==> src/rtl/j1_wb_pkg.sv <==
// Shared types and constants for the J1 data-port to Wishbone bridge.
// Holds the bridge FSM encoding, default bus widths and the timeout counter sizing helper.
package j1_wb_pkg;

    typedef enum logic [1:0] {
        IDLE = 2'd0,
        REQ  = 2'd1,
        WAIT = 2'd2,
        DONE = 2'd3
    } state_t;

    localparam int DEF_AW = 16;
    localparam int DEF_DW = 16;

    // Width needed to count up to TIMEOUT; never narrower than one bit.
    function automatic int tmo_width(input int t);
        if (t < 1) return 1;
        return $clog2(t + 1);
    endfunction

endpackage

==> src/rtl/wb_timeout.sv <==
// Bus-cycle watchdog: counts cycles while enabled and flags when a cycle has used its budget.
// Latency: expired is combinational from the count, asserted in the TIMEOUT-th enabled cycle.
// Backpressure: none; clr has priority over en, and the count holds once the limit is reached.
module wb_timeout
    import j1_wb_pkg::*;
#(
    parameter int TIMEOUT = 255
) (
    input  logic clk,
    input  logic rst_n,
    input  logic clr,
    input  logic en,
    output logic expired
);

    localparam int CW = tmo_width(TIMEOUT);

    generate
        if (TIMEOUT == 0) begin : g_off
            logic unused_in;
            assign unused_in = ^{clk, rst_n, clr, en};
            assign expired   = 1'b0;
        end else begin : g_on
            // The count starts at 0 in the first enabled cycle, so TIMEOUT-1 marks the last one.
            localparam logic [CW-1:0] LAST = CW'(TIMEOUT - 1);
            logic [CW-1:0] cnt;

            always_ff @(posedge clk or negedge rst_n) begin
                if (!rst_n) begin
                    cnt <= '0;
                end else if (clr) begin
                    cnt <= '0;
                end else if (en && (cnt != LAST)) begin
                    cnt <= cnt + 1'b1;
                end
            end

            assign expired = en && (cnt == LAST);
        end
    endgenerate

endmodule

==> src/rtl/j1_wb_master.sv <==
// Bridges one held J1 data/IO request into a single pipelined Wishbone cycle.
// Latency: 3 cycles to cpu_ack with a registered-ack slave, plus one cycle per stall cycle.
// Backpressure: wb_stall_i holds the strobe; a watchdog or wb_err_i ends hung or faulted cycles.
module j1_wb_master
    import j1_wb_pkg::*;
#(
    parameter int AW      = DEF_AW,
    parameter int DW      = DEF_DW,
    parameter int TIMEOUT = 255
) (
    input  logic          clk,
    input  logic          rst_n,
    input  logic          cpu_req,
    input  logic          cpu_we,
    input  logic [AW-1:0] cpu_adr,
    input  logic [DW-1:0] cpu_wdat,
    output logic          cpu_ack,
    output logic          cpu_err,
    output logic [DW-1:0] cpu_rdat,
    output logic          wb_cyc_o,
    output logic          wb_stb_o,
    output logic          wb_we_o,
    output logic [AW-1:0] wb_adr_o,
    output logic [DW-1:0] wb_dat_o,
    input  logic [DW-1:0] wb_dat_i,
    input  logic          wb_ack_i,
    input  logic          wb_stall_i,
    input  logic          wb_err_i
);

    state_t state, state_nxt;
    logic   lat_req;
    logic   fin;
    logic   fin_err;
    logic   tmo_clr;
    logic   tmo_en;
    logic   tmo_exp;
    logic   err_q;

    assign tmo_en = (state == REQ) || (state == WAIT);

    wb_timeout #(
        .TIMEOUT(TIMEOUT)
    ) u_tmo (
        .clk     (clk),
        .rst_n   (rst_n),
        .clr     (tmo_clr),
        .en      (tmo_en),
        .expired (tmo_exp)
    );

    always_ff @(posedge clk or negedge rst_n) begin
        if (!rst_n) begin
            state <= IDLE;
        end else begin
            state <= state_nxt;
        end
    end

    // Completion priority: slave error, then ack, then watchdog. Ack/err only count once the
    // strobe has been accepted (stall low).
    always_comb begin
        state_nxt = state;
        lat_req   = 1'b0;
        tmo_clr   = 1'b0;
        fin       = 1'b0;
        fin_err   = 1'b0;
        case (state)
            IDLE: begin
                if (cpu_req) begin
                    lat_req   = 1'b1;
                    tmo_clr   = 1'b1;
                    state_nxt = REQ;
                end
            end
            REQ: begin
                if (!wb_stall_i && wb_err_i) begin
                    fin     = 1'b1;
                    fin_err = 1'b1;
                end else if (!wb_stall_i && wb_ack_i) begin
                    fin = 1'b1;
                end else if (tmo_exp) begin
                    fin     = 1'b1;
                    fin_err = 1'b1;
                end else if (!wb_stall_i) begin
                    state_nxt = WAIT;
                end
            end
            WAIT: begin
                if (wb_err_i) begin
                    fin     = 1'b1;
                    fin_err = 1'b1;
                end else if (wb_ack_i) begin
                    fin = 1'b1;
                end else if (tmo_exp) begin
                    fin     = 1'b1;
                    fin_err = 1'b1;
                end
            end
            DONE: begin
                state_nxt = IDLE;
            end
            default: begin
                state_nxt = IDLE;
            end
        endcase
        if (fin) begin
            state_nxt = DONE;
        end
    end

    always_ff @(posedge clk or negedge rst_n) begin
        if (!rst_n) begin
            wb_we_o  <= 1'b0;
            wb_adr_o <= '0;
            wb_dat_o <= '0;
            cpu_rdat <= '0;
            err_q    <= 1'b0;
        end else begin
            if (lat_req) begin
                wb_we_o  <= cpu_we;
                wb_adr_o <= cpu_adr;
                wb_dat_o <= cpu_wdat;
            end
            if (fin) begin
                err_q <= fin_err;
                if (fin_err) begin
                    cpu_rdat <= '0;
                end else if (!wb_we_o) begin
                    cpu_rdat <= wb_dat_i;
                end
            end
        end
    end

    assign wb_cyc_o = (state == REQ) || (state == WAIT);
    assign wb_stb_o = (state == REQ);
    assign cpu_ack  = (state == DONE);
    assign cpu_err  = cpu_ack && err_q;

endmodule

==> config.mk <==
export PLATFORM = ihp-sg13g2
export DESIGN_NAME = j1_wb_master
export DESIGN_NICKNAME = d
export VERILOG_FILES = /design/src/rtl/j1_wb_pkg.sv /design/src/rtl/wb_timeout.sv /design/src/rtl/j1_wb_master.sv
export SDC_FILE = /design/constraint.sdc
export NUM_CORES = 1
export LEC_CHECK = 0
export BUFFER_PORTS_ARGS = -buffer_cell sg13g2_buf_2
export CAP_MARGIN = 20
export CORE_AREA = 24 24 146 113
export CTS_BUF_LIST = sg13g2_buf_8
export CTS_CLUSTER_SIZE = 6
export DETAILED_ROUTE_END_ITERATION = 7
export DIE_AREA = 0 0 170 137
export GPL_ROUTABILITY_DRIVEN = 0
export GPL_TIMING_DRIVEN = 1
export PLACE_DENSITY = 0.77
export SETUP_SLACK_MARGIN = 0.05
export SLEW_MARGIN = 20
export SYNTH_ARGS = -nofsm -noshare
export SYNTH_HDL_FRONTEND = slang
export SYNTH_HIERARCHICAL = 1
export SYNTH_SLANG_ARGS = --single-unit
==> constraint.sdc <==
create_clock -name clk -period 1.49 [get_ports clk]
set_input_delay 0.0745 -clock clk [delete_from_list [all_inputs] [get_ports clk]]
set_output_delay 0.0745 -clock clk [all_outputs]
set_load 0.02 [all_outputs]
Yosys cells after proc, flatten, opt, wreduce, memory -nomap -nowiden
Index checks and enable logic that the tools add are counted.
Operators by class
  equal/unequal tests: 11
  add/subtract/negate cells: 1
  reductions and logical operators: 12
  mux-type cells: 24
Operators by type and width (number)
  $mux W16: 2
  $mux W8: 2
  $mux W2: 6
  $ne A3 B3 Y1 const B: 4
  $mux W1: 11
  $add A8 B1 Y8 const B: 1
  $eq A8 B8 Y1 const B: 1
  $ne A8 B8 Y1 const B: 1
  $pmux W2 S3: 1
  $reduce_and A6 Y1: 1
  $logic_and A1 B1 Y1: 5
  $eq A2 B2 Y1 const B: 2
  $pmux W1 S2: 2
  $reduce_bool A4 Y1: 1
  $ne A3 B2 Y1 const B: 1
  $eq A2 B1 Y1 const B: 1
  $logic_not A2 Y1: 1
  $ne A2 B1 Y1 const B: 1
  $reduce_and A2 Y1: 1
  $reduce_bool A2 Y1: 1
  $logic_not A1 Y1: 1
  $logic_or A1 B1 Y1: 1
Storage, ports and cells
  input bits: 55
  output and inout bits: 53
  logic and storage cells: 55
  register bits after elaboration: 60

Longest topological paths before layout
Gate-level depths: netlist of the first run.
  depth after elaboration: 9
  gate-level depth with buffers: 11
  depth with buffers taken out: 9

Hierarchy
Netlist of the first run, hierarchy kept.
By module, submodules not included
  j1_wb_master: seq. area each 2547.4 µm², cells an instance 172, area each 3928.1 µm², times used 1
  wb_timeout: seq. area each 391.9 µm², cells an instance 43, area each 729.4 µm², times used 1

Worst setup path after synthesis of the first run
No wires, ideal clock.
  path type: register -> register
  from: register state[0]
  to: register cpu_rdat[10]
  arrival: 1.465 ns
  clock period less this slack: 1.586 ns
  stages on the path, launching flop included: 12
  setup slack: -0.096 ns
  path buffers: 2
  data required time: 1.368 ns
  cell sequence: dfrbpq_1 > nor2b_2 > nor2_2 > inv_2 > inv_1 > nor3_1 > nand3_1 > and3_1 > buf_4 > a21oi_2 > buf_8 > o21ai_1
Between the ends
  word-level cells in the longest chain between the ends: 9
Ends and longest elaborated chain
  start: declaration: RTL line j1_wb_master.sv:31  | state_t state, state_nxt;
  start signal: assignment: RTL line j1_wb_master.sv:56  | state <= state_nxt;
  $eq A2 B1 Y1 *
  named net wb_stb_o: RTL line j1_wb_master.sv:21  | output logic wb_stb_o,
  $logic_or A1 B1 Y1 *: RTL line j1_wb_master.sv:40  | assign tmo_en = (state == REQ) || (state == WAIT);
  named net wb_cyc_o: RTL line j1_wb_master.sv:20  | output logic wb_cyc_o,
  $logic_and A1 B1 Y1 *: RTL line wb_timeout.sv:38  | assign expired = en && (cnt == LAST);
  named net tmo_exp: RTL line j1_wb_master.sv:37  | logic tmo_exp;
  $mux W1 *: RTL line j1_wb_master.sv:82, j1_wb_master.sv:95
  $mux W1, on equally long branches: RTL line j1_wb_master.sv:93, j1_wb_master.sv:80
  $mux W1, on equally long branches: RTL line j1_wb_master.sv:90, j1_wb_master.sv:77
  $pmux W1 S2: RTL line j1_wb_master.sv:68  | case (state)
  $ne A2 B1 Y1 (no line)
  $reduce_and A2 Y1 (no line)
  end signal: assignment: RTL line j1_wb_master.sv:130  | cpu_rdat <= wb_dat_i;
  end: declaration: RTL line j1_wb_master.sv:19  | output logic [DW-1:0] cpu_rdat,
Mark *: on every way through the listed nets, which the timed path passes. The rest lies on a longest branch.
A chain may end at the register's enable or synchronous reset.

Final worst setup path of the first run
  from: register state[0]
  to: register cpu_rdat[5]
Between the ends
  word-level cells in the longest chain between the ends: 9
Ends and longest elaborated chain (RTL line)
  $eq A2 B1 Y1 / $eq A2 B2 Y1 (equally long branches): j1_wb_master.sv:40
  $logic_or A1 B1 Y1 *: j1_wb_master.sv:40
  $logic_and A1 B1 Y1 *: wb_timeout.sv:38
  named net tmo_exp: j1_wb_master.sv:37
  $mux W1 *: j1_wb_master.sv:82, j1_wb_master.sv:95
  $mux W1, on equally long branches: j1_wb_master.sv:93, j1_wb_master.sv:80
  $mux W1, on equally long branches: j1_wb_master.sv:90, j1_wb_master.sv:77
  $pmux W1 S2: j1_wb_master.sv:68
  $ne A2 B1 Y1 (no line)
  $reduce_and A2 Y1 (no line)
Marked as above.

==> impl_metrics.env, run 1 <==
export IMPL_grt_overflow_total=0
export IMPL_violations="fanout limit"
export IMPL_p_leak_uw=0.283
export IMPL_drt_total_wl_um=10700
export IMPL_cpLargestDelayFamily="simple AND/OR/NAND/NOR gates"
export IMPL_timing_critical_path_slowest_stage_cell="sg13g2_dfrbpq_2"
export IMPL_crit_reg2reg_launch="state[0]"
export IMPL_floorplan_initialDensity=0.459
export IMPL_clkLatencyLatePin_ns=0.22
export IMPL_critical_path_class="reg2reg"
export IMPL_netSwitchingFraction=0.273
export IMPL_worst_path_max_fanout=8
export IMPL_buffer_ports_inserted=107
export IMPL_core_area_mm2=0.0101
export IMPL_synthDominantAreaCellType="sg13g2_dfrbpq_1"
export IMPL_cp_cell_sequence="nor2b_2 -> nor2_2 -> inv_4 -> inv_4 -> nor3_2 -> nand3b_1 -> and3_2 -> a21oi_2 -> buf_8 -> o21ai_1"
export IMPL_post_dp_cell_area_mm2=0.00574
export IMPL_rsz0062_at_grt="no"
export IMPL_floorplan_rows=22
export IMPL_clock_power_share=0.193
export IMPL_synth_most_common_cell="sg13g2_dfrbpq_1"
export IMPL_detail_route_first_pass_iterations=4
export IMPL_setup_worst_path_start="state[0]"
export IMPL_cts_root_buf="sg13g2_buf_8"
export IMPL_ff2ff_path_depth=10
export IMPL_max_slew_margin_vs_limit=0.893
export IMPL_vias_per_cell=5.49
export IMPL_synth_seq_cells=60
export IMPL_critical_path_reg2reg_endpoint="cpu_rdat[5]"
export IMPL_number_of_max_fanout_violations_in_the_final_report=1
export IMPL_ioPinCount=108
export IMPL_required_ns=1.59
export IMPL_detail_route_antenna_nets=0
export IMPL_hpwlAfterDp_um=8440
export IMPL_dp_cells=338
export IMPL_synthesis_nets=270
export IMPL_worst_path_largest_cell_delay_ns=0.21
export IMPL_report_final_hold_viol_count=0
export IMPL_cts_tree="built"
export IMPL_antenna_cells=0
export IMPL_vias_in_the_first_global_route=2277
export IMPL_synth_commonest_cells="60 x sg13g2_dfrbpq_1, 33 x sg13g2_mux2_1, 21 x sg13g2_inv_1, 21 x sg13g2_o21ai_1, 19 x sg13g2_nand4_1"
export IMPL_final_cells=381
export IMPL_die_area_mm2=0.0233
export IMPL_synth_warning_count=4
export IMPL_worst_slew_pin_transition_ns=0.268
export IMPL_htreeDepth=4
export IMPL_maxClockFrequency_mhz=742
export IMPL_final_net_count=423
export IMPL_min_from="wb_dat_i[0]"
export IMPL_mean_routed_wirelength_per_cell_um=28.1
export IMPL_synth_seq_area_share=0.631
export IMPL_timing_reg2reg_setup_slack_ns=0.14
export IMPL_crit_path_start_kind="flip-flop"
export IMPL_ys_top_cells_by_area="sg13g2_dfrbpq_1 63%, sg13g2_mux2_1 13%, sg13g2_nand4_1 4.4%"
export IMPL_cts_clk_slew_worst_paths_ns=0.03
export IMPL_fillers=511
export IMPL_number_of_max_cap_violations=0
export IMPL_cts_max_path_buffers=2
export IMPL_avgSynthCellArea_um2=21.7
export IMPL_end_kind="flip-flop"
export IMPL_status="complete, but fails checks"
export IMPL_power_share_combinational=0.308
export IMPL_layout_drive_gt1_share=0.378
export IMPL_synthDistinctLibCells=29
export IMPL_critPathCapture="cpu_rdat[5]"
export IMPL_tap_cell_count=0
export IMPL_cellInternalPower_uw=5060
export IMPL_cts_buffers=17
export IMPL_syn_cell_area_mm2=0.00466
export IMPL_drc=0
export IMPL_part_of_the_cycle_the_worst_path_needs=0.905
export IMPL_grt_pass1_wl_um=15900
export IMPL_drt_initial_drc_count=149
export IMPL_maxSlewViolCount=0
export IMPL_setup_violations_final=0
export IMPL_holdCritPathClass="in2reg"
export IMPL_yosys_most_used_dff="sg13g2_dfrbpq_1"
export IMPL_power_density_mw_per_mm2=1090
export IMPL_finalClockSkew_ns=0.00464
export IMPL_grt_antenna_before_repair=0
export IMPL_crit_path_buf_inv_count=3
export IMPL_max_vdd_ir_drop_uv=16800
export IMPL_layout_min_cycle_time_ns=1.35
export IMPL_grt_total_usage=0.0627
export IMPL_fin_hold_ws_ns=0.0167
export IMPL_die_width_um=170
export IMPL_cp_arrival_ns=1.45
export IMPL_switching_power_uw=1900
export IMPL_die_height_um=137
export IMPL_netlist_instances=215
export IMPL_detailroute_via_count=2092
export IMPL_p_seq_frac=0.498
export IMPL_worst_path_stages=10
export IMPL_pin_count_of_the_biggest_net_entering_global_routing=17
export IMPL_postLayoutCellArea_mm2=0.00636
export IMPL_synthToLayoutAreaGrowth_pct=36.5
export IMPL_cts_sinks=60
export IMPL_critical_path_top_cell_by_count="sg13g2_inv_4"
export IMPL_post_synth_top_area_fraction=0.631
==> power by group through the flow <==
stage               Sequential, uW  Combinational [uW]  Clock (uW)
floorplan                     3790                 878           0
global placement              3470                2010           0
detailed placement            3490                2040           0
CTS                           3480                2070        1370
global route                  3540                2340        1440
finish                        3470                2150        1340
==> worst reg2reg max path, stage by stage (launching register included) <==
cell             delay, ns
sg13g2_dfrbpq_2       0.21
sg13g2_nor2b_2        0.15
sg13g2_nor2_2         0.08
sg13g2_inv_4          0.04
sg13g2_inv_4          0.03
sg13g2_nor3_2         0.16
sg13g2_nand3b_1       0.13
sg13g2_and3_2         0.14
sg13g2_a21oi_2        0.12
sg13g2_buf_8          0.12
sg13g2_o21ai_1        0.06
==> logic make-up after synthesis <==
kind of cell / synth area share
xor+xnor: 0.00935
compound gates: 0.0647
mux: 0.129
flops: 0.631
simple gates: 0.118
buf+inv: 0.0487
==> flip-flops by register name, indices dropped and copies added, names as in the netlist <==
name,count
cpu_rdat,16
wb_adr_o,16
state,2
wb_we_o,1
u_tmo/g_on.cnt,8
wb_dat_o,16
err_q,1
==> metrics by stage <==
step | util | setup TNS (ns) | total power (uW) | setup slack (ns)
3_3_place_gp | 0.566 | 0 | 5480 | 0.0908
6_report | 0.627 | 0 | 6960 | 0.142
3_5_place_dp | 0.566 | -0.238 | 5530 | -0.0363
5_1_grt | 0.627 | 0 | 7320 | 0.0459
4_1_cts | 0.616 | 0 | 6920 | 0.0547
2_1_floorplan | - | 0 | 4670 | 0.0731
==> layout make-up <==
| cell class | instances | area, um^2 | share of cell area |
|---|---|---|---|
| multi-input cells | 122 | 1510 | 0.237 |
| clock buffers | 17 | 401 | 0.0631 |
| inverters | 22 | 131 | 0.0205 |
| repair buffers | 145 | 1290 | 0.203 |
| flip-flops and latches | 60 | 2950 | 0.463 |
| clock inverters | 15 | 81.6 | 0.0128 |
==> placed cells by master (no fill, tap or decap), drive strengths merged <==
cell	n
buf	162
dfrbpq	60
inv	37
mux2	33
o21ai	21
nand4	19
nor2	7
a21oi	6
or2	4
nand3	4
or3	4
nor3	4
nor2b	4
nand2	3
xor2	3
and2	2
nand2b	2
a21o	2
nand3b	1
a22oi	1
and3	1
a221oi	1
==> how the worst min path moves through the flow <==
stage	slack (ns)	end	depth (start not counted)
2_1_floorplan	0.17	cpu_rdat[0]	0
3_3_place_gp	0.24	cpu_rdat[4]	3
3_5_place_dp	0.25	cpu_rdat[0]	3
4_1_cts	0.01	cpu_rdat[0]	3
5_1_grt	0.0007	cpu_rdat[0]	3
6_report	0.02	cpu_rdat[0]	3
==> layer usage <==
metal	up-vias	track usage	wire, um
Metal3	16	0.115	5650
Metal1	1117	-	-
Metal5	-	0	0
Metal2	959	0.137	4970
Metal4	0	0	88
==> what timing repair did <==
item                                    4_1_cts  5_1_grt
setup buffers                                 2        9
hold buffers                                  0        0
pin swaps                                     1        9
gates resized for setup                       3       12
endpoints found under the setup margin       15       17
No activity file was read; power rests on OpenSTA's default activity.
==> run 2: changes to the inputs <==
--- a/config.mk
+++ b/config.mk
@@ -7,17 +7,16 @@
 export LEC_CHECK = 0
 export BUFFER_PORTS_ARGS = -buffer_cell sg13g2_buf_2
 export CAP_MARGIN = 20
-export CORE_AREA = 24 24 146 113
+export CORE_AREA = 24 24 149 115
 export CTS_BUF_LIST = sg13g2_buf_8
 export CTS_CLUSTER_SIZE = 6
 export DETAILED_ROUTE_END_ITERATION = 7
-export DIE_AREA = 0 0 170 137
+export DIE_AREA = 0 0 173 139
 export GPL_ROUTABILITY_DRIVEN = 0
 export GPL_TIMING_DRIVEN = 1
-export PLACE_DENSITY = 0.77
+export PLACE_DENSITY = 0.78
 export SETUP_SLACK_MARGIN = 0.05
 export SLEW_MARGIN = 20
 export SYNTH_ARGS = -nofsm -noshare
 export SYNTH_HDL_FRONTEND = slang
-export SYNTH_HIERARCHICAL = 1
 export SYNTH_SLANG_ARGS = --single-unit
==> run 2 against run 1 <==
The run still ends with fanout limit unresolved. Clock skew is 0.0027 ns lower. Worst setup slack better by 0.0061 ns. Register-to-register slack hardly changed.
==> impl_metrics.env, run 2 <==
export IMPL_pin_count_of_the_biggest_net_entering_global_routing=17
export IMPL_core_area_mm2=0.0109
export IMPL_max_slew_margin_vs_limit=0.898
export IMPL_holdCritPathClass="in2reg"
export IMPL_critical_path_reg2reg_endpoint="cpu_rdat[10]"
export IMPL_antenna_cells=0
export IMPL_ff2ff_path_depth=7
export IMPL_synth_seq_cells=60
export IMPL_netlist_instances=235
export IMPL_critical_path_top_cell_by_count="sg13g2_buf_1"
export IMPL_fin_tns_setup_ns=0
export IMPL_final_net_count=435
export IMPL_synth_seq_area_share=0.582
export IMPL_cts_max_path_buffers=2
export IMPL_most_frequent_standard_cell_in_the_layout_excluding_fill_and_tap_cells="sg13g2_buf_2"
export IMPL_ioPinCount=108
export IMPL_number_of_max_cap_violations=0
export IMPL_min_from="cpu_we"
export IMPL_crit_path_start_kind="flip-flop"
export IMPL_layout_min_cycle_time_ns=1.34
export IMPL_detailedPlace_worstSlack_ns=0.111
export IMPL_power_share_combinational=0.318
export IMPL_hpwlAfterDp_um=8900
export IMPL_cts_buffers=17
export IMPL_cts_sinks=60
export IMPL_required_ns=1.60
export IMPL_synthesis_nets=290
export IMPL_metal4_wl_um=119
export IMPL_crit_reg2reg_launch="u_tmo.g_on.cnt[1]"
export IMPL_cp_cell_sequence="and3_2 -> nand4_1 -> buf_1 -> buf_1 -> a221oi_1 -> nor2b_1 -> a21o_1"
export IMPL_critical_path_class="reg2reg"
export IMPL_cp_arrival_ns=1.45
export IMPL_ys_top_cells_by_area="sg13g2_dfrbpq_1 58%, sg13g2_mux2_1 11%, sg13g2_a221oi_1 4.9%"
export IMPL_grt_overflow_total=0
export IMPL_largest_registers="cpu_rdat (16), wb_adr_o (16), wb_dat_o (16)"
export IMPL_fin_util=0.598
export IMPL_tap_cell_count=0
export IMPL_clkLatencyLatePin_ns=0.22
export IMPL_netSwitchingFraction=0.270
export IMPL_cts_tree="built"
export IMPL_metal3_wirelength_from_detailed_routing_um=4510
export IMPL_cts_clk_slew_worst_paths_ns=0.03
export IMPL_vias_per_cell=5.59
export IMPL_finalWorstSetupSlack_ns=0.148
export IMPL_rsz0062_at_grt="no"
export IMPL_power_density_mw_per_mm2=1070
export IMPL_maxSlewViolCount=0
export IMPL_vias_in_the_first_global_route=2371
export IMPL_end_kind="flip-flop"
export IMPL_die_height_um=139
export IMPL_min_delay_path_depth=3
export IMPL_syn_cell_area_mm2=0.00505
export IMPL_worst_path_largest_cell_delay_ns=0.21
export IMPL_cellInternalPower_uw=5080
export IMPL_crit_path_buf_inv_count=2
export IMPL_drt_initial_drc_count=175
export IMPL_synth_commonest_cells="60 x sg13g2_dfrbpq_1, 32 x sg13g2_mux2_1, 21 x sg13g2_nand2_1"
export IMPL_max_vdd_ir_drop_uv=13700
export IMPL_detail_route_first_pass_iterations=4
export IMPL_mostFrequentLayoutCells="112 x sg13g2_buf_2, 60 x sg13g2_dfrbpq_1, 33 x sg13g2_buf_1"
export IMPL_synth_most_common_cell="sg13g2_dfrbpq_1"
export IMPL_status="complete, but fails checks"
export IMPL_grt_pass1_wl_um=16700
export IMPL_cts_root_buf="sg13g2_buf_8"
export IMPL_violations="fanout limit"
export IMPL_synth_warning_count=1
export IMPL_setup_violations_final=0
export IMPL_drt_total_wl_um=10900
export IMPL_htreeDepth=4
export IMPL_worst_slew_pin_transition_ns=0.255
export IMPL_die_area_mm2=0.0240
export IMPL_timing_reg2reg_setup_slack_ns=0.15
export IMPL_die_width_um=173
export IMPL_cpLargestDelayFamily="simple AND/OR/NAND/NOR gates"
export IMPL_finalClockSkew_ns=0.00192
export IMPL_grt_total_usage=0.0629
export IMPL_synthToLayoutAreaGrowth_pct=28.4
export IMPL_synthDistinctLibCells=28
export IMPL_number_of_max_fanout_violations_in_the_final_report=1
export IMPL_layout_drive_gt1_share=0.351
export IMPL_post_synth_top_area_fraction=0.582
export IMPL_floorplan_rows=23
export IMPL_p_leak_uw=0.321
export IMPL_grt_antenna_before_repair=0
export IMPL_switching_power_uw=1880
export IMPL_buffer_ports_inserted=107
export IMPL_routed_top_layer="Metal4"
export IMPL_yosys_most_used_dff="sg13g2_dfrbpq_1"
export IMPL_avgSynthCellArea_um2=21.5
export IMPL_timing_critical_path_slowest_stage_cell="sg13g2_dfrbpq_1"
export IMPL_detail_route_antenna_nets=0
export IMPL_mean_routed_wirelength_per_cell_um=28.6
export IMPL_clock_power_share=0.185
export IMPL_synthDominantAreaCellType="sg13g2_dfrbpq_1"
export IMPL_report_final_hold_viol_count=0
export IMPL_floorplan_initialDensity=0.466
export IMPL_drc=0
export IMPL_maxClockFrequency_mhz=745
export IMPL_p_seq_frac=0.496
export IMPL_part_of_the_cycle_the_worst_path_needs=0.901
export IMPL_detailroute_via_count=2135
export IMPL_wirelength_metal2_um=6300
export IMPL_min_delay_worst_endpoint="wb_we_o"
export IMPL_worst_path_max_fanout=8
[run 2: cell types whose count changed after synthesis, moves of 4 or more]
cell             change
sg13g2_buf_4         +4
sg13g2_nand2_1      +18
sg13g2_a21o_1       +16
sg13g2_a221oi_1     +16
sg13g2_or3_1         -4
sg13g2_a21oi_1       -4
sg13g2_inv_1        -20
sg13g2_nor2b_1      +16
sg13g2_nand4_1      -16
sg13g2_o21ai_1      -17
sg13g2_or2_1         -4
sg13g2_and2_1        +5
[run 2: timing repair]
action / CTS / global route
resized for setup: 0 / 2
endpoints found under the setup margin: 0 / 8
setup buffers: 0 / 1
hold buffers: 0 / 0
[run 2: routing by layer]
layer / up-vias / track usage
Metal1: 1165 / -
Metal5: - / 0
Metal4: 0 / 0
Metal3: 25 / 0.0928
Metal2: 945 / 0.167
[run 2: worst reg2reg max path: stages, from the launching register on]
cell             delay [ns]
sg13g2_dfrbpq_1        0.21
sg13g2_and3_2          0.18
sg13g2_nand4_1         0.10
sg13g2_buf_1           0.15
sg13g2_buf_1           0.17
sg13g2_a221oi_1        0.19
sg13g2_nor2b_1         0.15
sg13g2_a21o_1          0.08
[run 2: power groups by stage]
stage	logic (uW)	registers [uW]	clock network (uW)
finish	2210	3450	1290
global route	2440	3530	1380
CTS	2260	3460	1310
detailed placement	2240	3480	0
global placement	2200	3460	0
floorplan	1150	3770	0
[run 2: area by class of cell]
type                       instances  area (um^2)
fill                             554         4360
sequential                        60         2940
multi-input combinational        153         1850
timing repair buffer             145         1260
clock buffer                      17          401
inverter                           3         23.6
clock inverter                     4         21.8
[run 2: worst max path at each step]
stage,cells after the start,from,end
CTS,8,u_tmo.g_on.cnt[1],cpu_rdat[9]
global placement,8,u_tmo.g_on.cnt[1],cpu_rdat[14]
floorplan,11,state[1],cpu_rdat[10]
global route,7,u_tmo.g_on.cnt[1],cpu_rdat[10]
detailed placement,8,u_tmo.g_on.cnt[1],cpu_rdat[9]
finish,7,u_tmo.g_on.cnt[1],cpu_rdat[10]
[run 2: kinds of logic (layout without fill, tap and decap cells)]
family          count (synthesis)  count (layout)  share of synthesized area
compound gates                 43              43                      0.109
xor+xnor                        7               7                     0.0201
buf+inv                        22             169                     0.0524
flops                          60              60                      0.582
mux                            32              32                      0.115
simple gates                   71              71                      0.121
[run 2: through the flow]
| stage | instances | power (uW) | hold slack, ns | area, um^2 |
|---|---|---|---|---|
| final | 382 | 6960 | 0.0180 | 6490 |
| after global routing | 382 | 7340 | 0.0101 | 6490 |
| after CTS | 381 | 7030 | 0.00966 | 6480 |
| after detailed placement | 360 | 5720 | 0.243 | 6060 |
| after global placement | 360 | 5660 | 0.243 | 6060 |
| after floorplan | 235 | 4920 | 0.170 | 5050 |
==> run 3: changes to the inputs <==
--- a/config.mk
+++ b/config.mk
@@ -14,6 +14,7 @@
 export DIE_AREA = 0 0 173 139
 export GPL_ROUTABILITY_DRIVEN = 0
 export GPL_TIMING_DRIVEN = 1
+export MAX_ROUTING_LAYER = Metal4
 export PLACE_DENSITY = 0.78
 export SETUP_SLACK_MARGIN = 0.05
 export SLEW_MARGIN = 20
==> run 3 against run 2 <==
The run still ends with fanout limit unresolved. Largest power group unchanged. Critical path depth unchanged. Via count unchanged. Clock-buffer cell count unchanged. Total power decreased by 0.15%. Cell count unchanged. Non-clock buffer count unchanged. Largest cell class unchanged. Fmax increased by 0.25%. First-iteration DRC count increased by 17%.
==> impl_metrics.env, run 3 (synthesis gave the netlist of run 2 again) <==
export IMPL_status="complete, but fails checks"
export IMPL_violations="fanout limit"
export IMPL_maxSlewViolCount=0
export IMPL_maxClockFrequency_mhz=747
export IMPL_die_width_um=173
export IMPL_antenna_cells=0
export IMPL_buffer_ports_inserted=107
export IMPL_largest_registers="cpu_rdat (16), wb_adr_o (16), wb_dat_o (16)"
export IMPL_metal3_wirelength_from_detailed_routing_um=4510
export IMPL_detail_route_first_pass_iterations=4
export IMPL_end_kind="flip-flop"
export IMPL_floorplan_rows=23
export IMPL_fillers=554
export IMPL_required_ns=1.60
export IMPL_hold_buffers=0
export IMPL_max_slew_margin_vs_limit=0.898
export IMPL_clkLatencyLatePin_ns=0.22
export IMPL_layout_drive_gt1_share=0.351
export IMPL_setup_violations_final=0
export IMPL_metal4_wl_um=101
export IMPL_routed_top_layer="Metal4"
export IMPL_max_vdd_ir_drop_uv=13600
export IMPL_floorplan_initialDensity=0.466
export IMPL_drc=0
export IMPL_number_of_max_fanout_violations_in_the_final_report=1
export IMPL_crit_reg2reg_launch="u_tmo.g_on.cnt[1]"
export IMPL_ioPinCount=108
export IMPL_final_net_count=435
export IMPL_synthToLayoutAreaGrowth_pct=28.4
export IMPL_grt_overflow_total=0
export IMPL_finalWorstSetupSlack_ns=0.151
export IMPL_setup_worst_path_start="u_tmo.g_on.cnt[1]"
export IMPL_drt_total_wl_um=10900
export IMPL_most_frequent_standard_cell_in_the_layout_excluding_fill_and_tap_cells="sg13g2_buf_2"
export IMPL_number_of_max_cap_violations=0
export IMPL_finalClockSkew_ns=0.00352
export IMPL_fin_tns_setup_ns=0
export IMPL_drt_initial_drc_count=204
export IMPL_detail_route_antenna_nets=0
export IMPL_tap_cell_count=0
export IMPL_grt_antenna_before_repair=0
export IMPL_pin_count_of_the_biggest_net_entering_global_routing=17
export IMPL_htreeDepth=4
export IMPL_grt_total_usage=0.0873
export IMPL_critical_path_class="reg2reg"
export IMPL_rsz0062_at_grt="no"
export IMPL_detailroute_via_count=2135
export IMPL_hpwlAfterDp_um=8900
export IMPL_mean_routed_wirelength_per_cell_um=28.5
export IMPL_wirelength_metal2_um=6290
export IMPL_layout_min_cycle_time_ns=1.34
export IMPL_cts_root_buf="sg13g2_buf_8"
export IMPL_p_leak_uw=0.321
export IMPL_min_from="cpu_we"
export IMPL_fin_hold_ws_ns=0.0188
export IMPL_part_of_the_cycle_the_worst_path_needs=0.899
export IMPL_cp_arrival_ns=1.44
export IMPL_dp_cells=360
export IMPL_cts_clk_slew_worst_paths_ns=0.03
export IMPL_detailedPlace_worstSlack_ns=0.111
export IMPL_cts_buffers=17
export IMPL_die_area_mm2=0.0240
export IMPL_multiInputGateArea_mm2=0.00185
export IMPL_cts_tree="built"
export IMPL_report_final_hold_viol_count=0
export IMPL_cts_sinks=60
export IMPL_vias_per_cell=5.59
export IMPL_area_sequential_mm2=0.00294
export IMPL_power_density_mw_per_mm2=1070
export IMPL_final_cells=382
export IMPL_grt_pass1_wl_um=16700
export IMPL_holdCritPathClass="in2reg"
export IMPL_crit_path_start_kind="flip-flop"
export IMPL_fin_util=0.598
export IMPL_vias_in_the_first_global_route=2382
export IMPL_worst_slew_pin_transition_ns=0.255
export IMPL_die_height_um=139
export IMPL_core_area_mm2=0.0109
export IMPL_mostFrequentLayoutCells="112 x sg13g2_buf_2, 60 x sg13g2_dfrbpq_1, 33 x sg13g2_buf_1"
export IMPL_cts_max_path_buffers=2
export IMPL_worst_path_max_fanout=8
==> run 3: layout make-up <==
| type | instances | area share |
|---|---|---|
| Clock inverter | 4 | 0.00335 |
| Timing Repair Buffer | 145 | 0.193 |
| Sequential cell | 60 | 0.453 |
| Inverter | 3 | 0.00363 |
| Clock buffer | 17 | 0.0618 |
| Multi-Input combinational cell | 153 | 0.285 |
==> run 3: stage by stage <==
stage	instance area, um^2	power (uW)
after floorplan	5050	4920
final	6490	6950
after detailed placement	6060	5720
after global routing	6490	7340
after CTS	6480	7030
after global placement	6060	5660
==> run 3: power breakdown <==
part	internal, uW	switching [uW]
Clock	835	450
Combinational	1050	1170
Sequential	3200	251
Total	5080	1870
==> run 3: per-layer routing <==
metal | vias up | GRT usage
Metal1 | 1167 | -
Metal2 | 940 | 0.168
Metal3 | 28 | 0.0924
Metal4 | 0 | 0
Metal5 | - | -
==> run 3: critical path, cell delays in order, from the launching register on <==
cell and delay (ns):
sg13g2_dfrbpq_1 0.21, sg13g2_and3_2 0.18, sg13g2_nand4_1 0.10, sg13g2_buf_1 0.15, sg13g2_buf_1 0.18, sg13g2_a221oi_1 0.18
sg13g2_nor2b_1 0.15, sg13g2_a21o_1 0.08
==> run 3: path summary, 6_finish.rpt <==
path,to,slack [ns],depth (start not counted)
setup / recovery,cpu_rdat[10],0.15,7
hold / removal,wb_we_o,0.02,3
setup reg to reg,cpu_rdat[10],0.15,7
hold reg to reg,u_tmo.g_on.cnt[6],0.30,1
max in group asynchronous,wb_adr_o[12],0.93,3
min in group asynchronous,cpu_rdat[12],0.05,1
==> run 3: what timing repair did <==
item,in CTS,in global routing
endpoints found under the setup margin,0,8
resized for setup,0,2
setup buffers,0,1
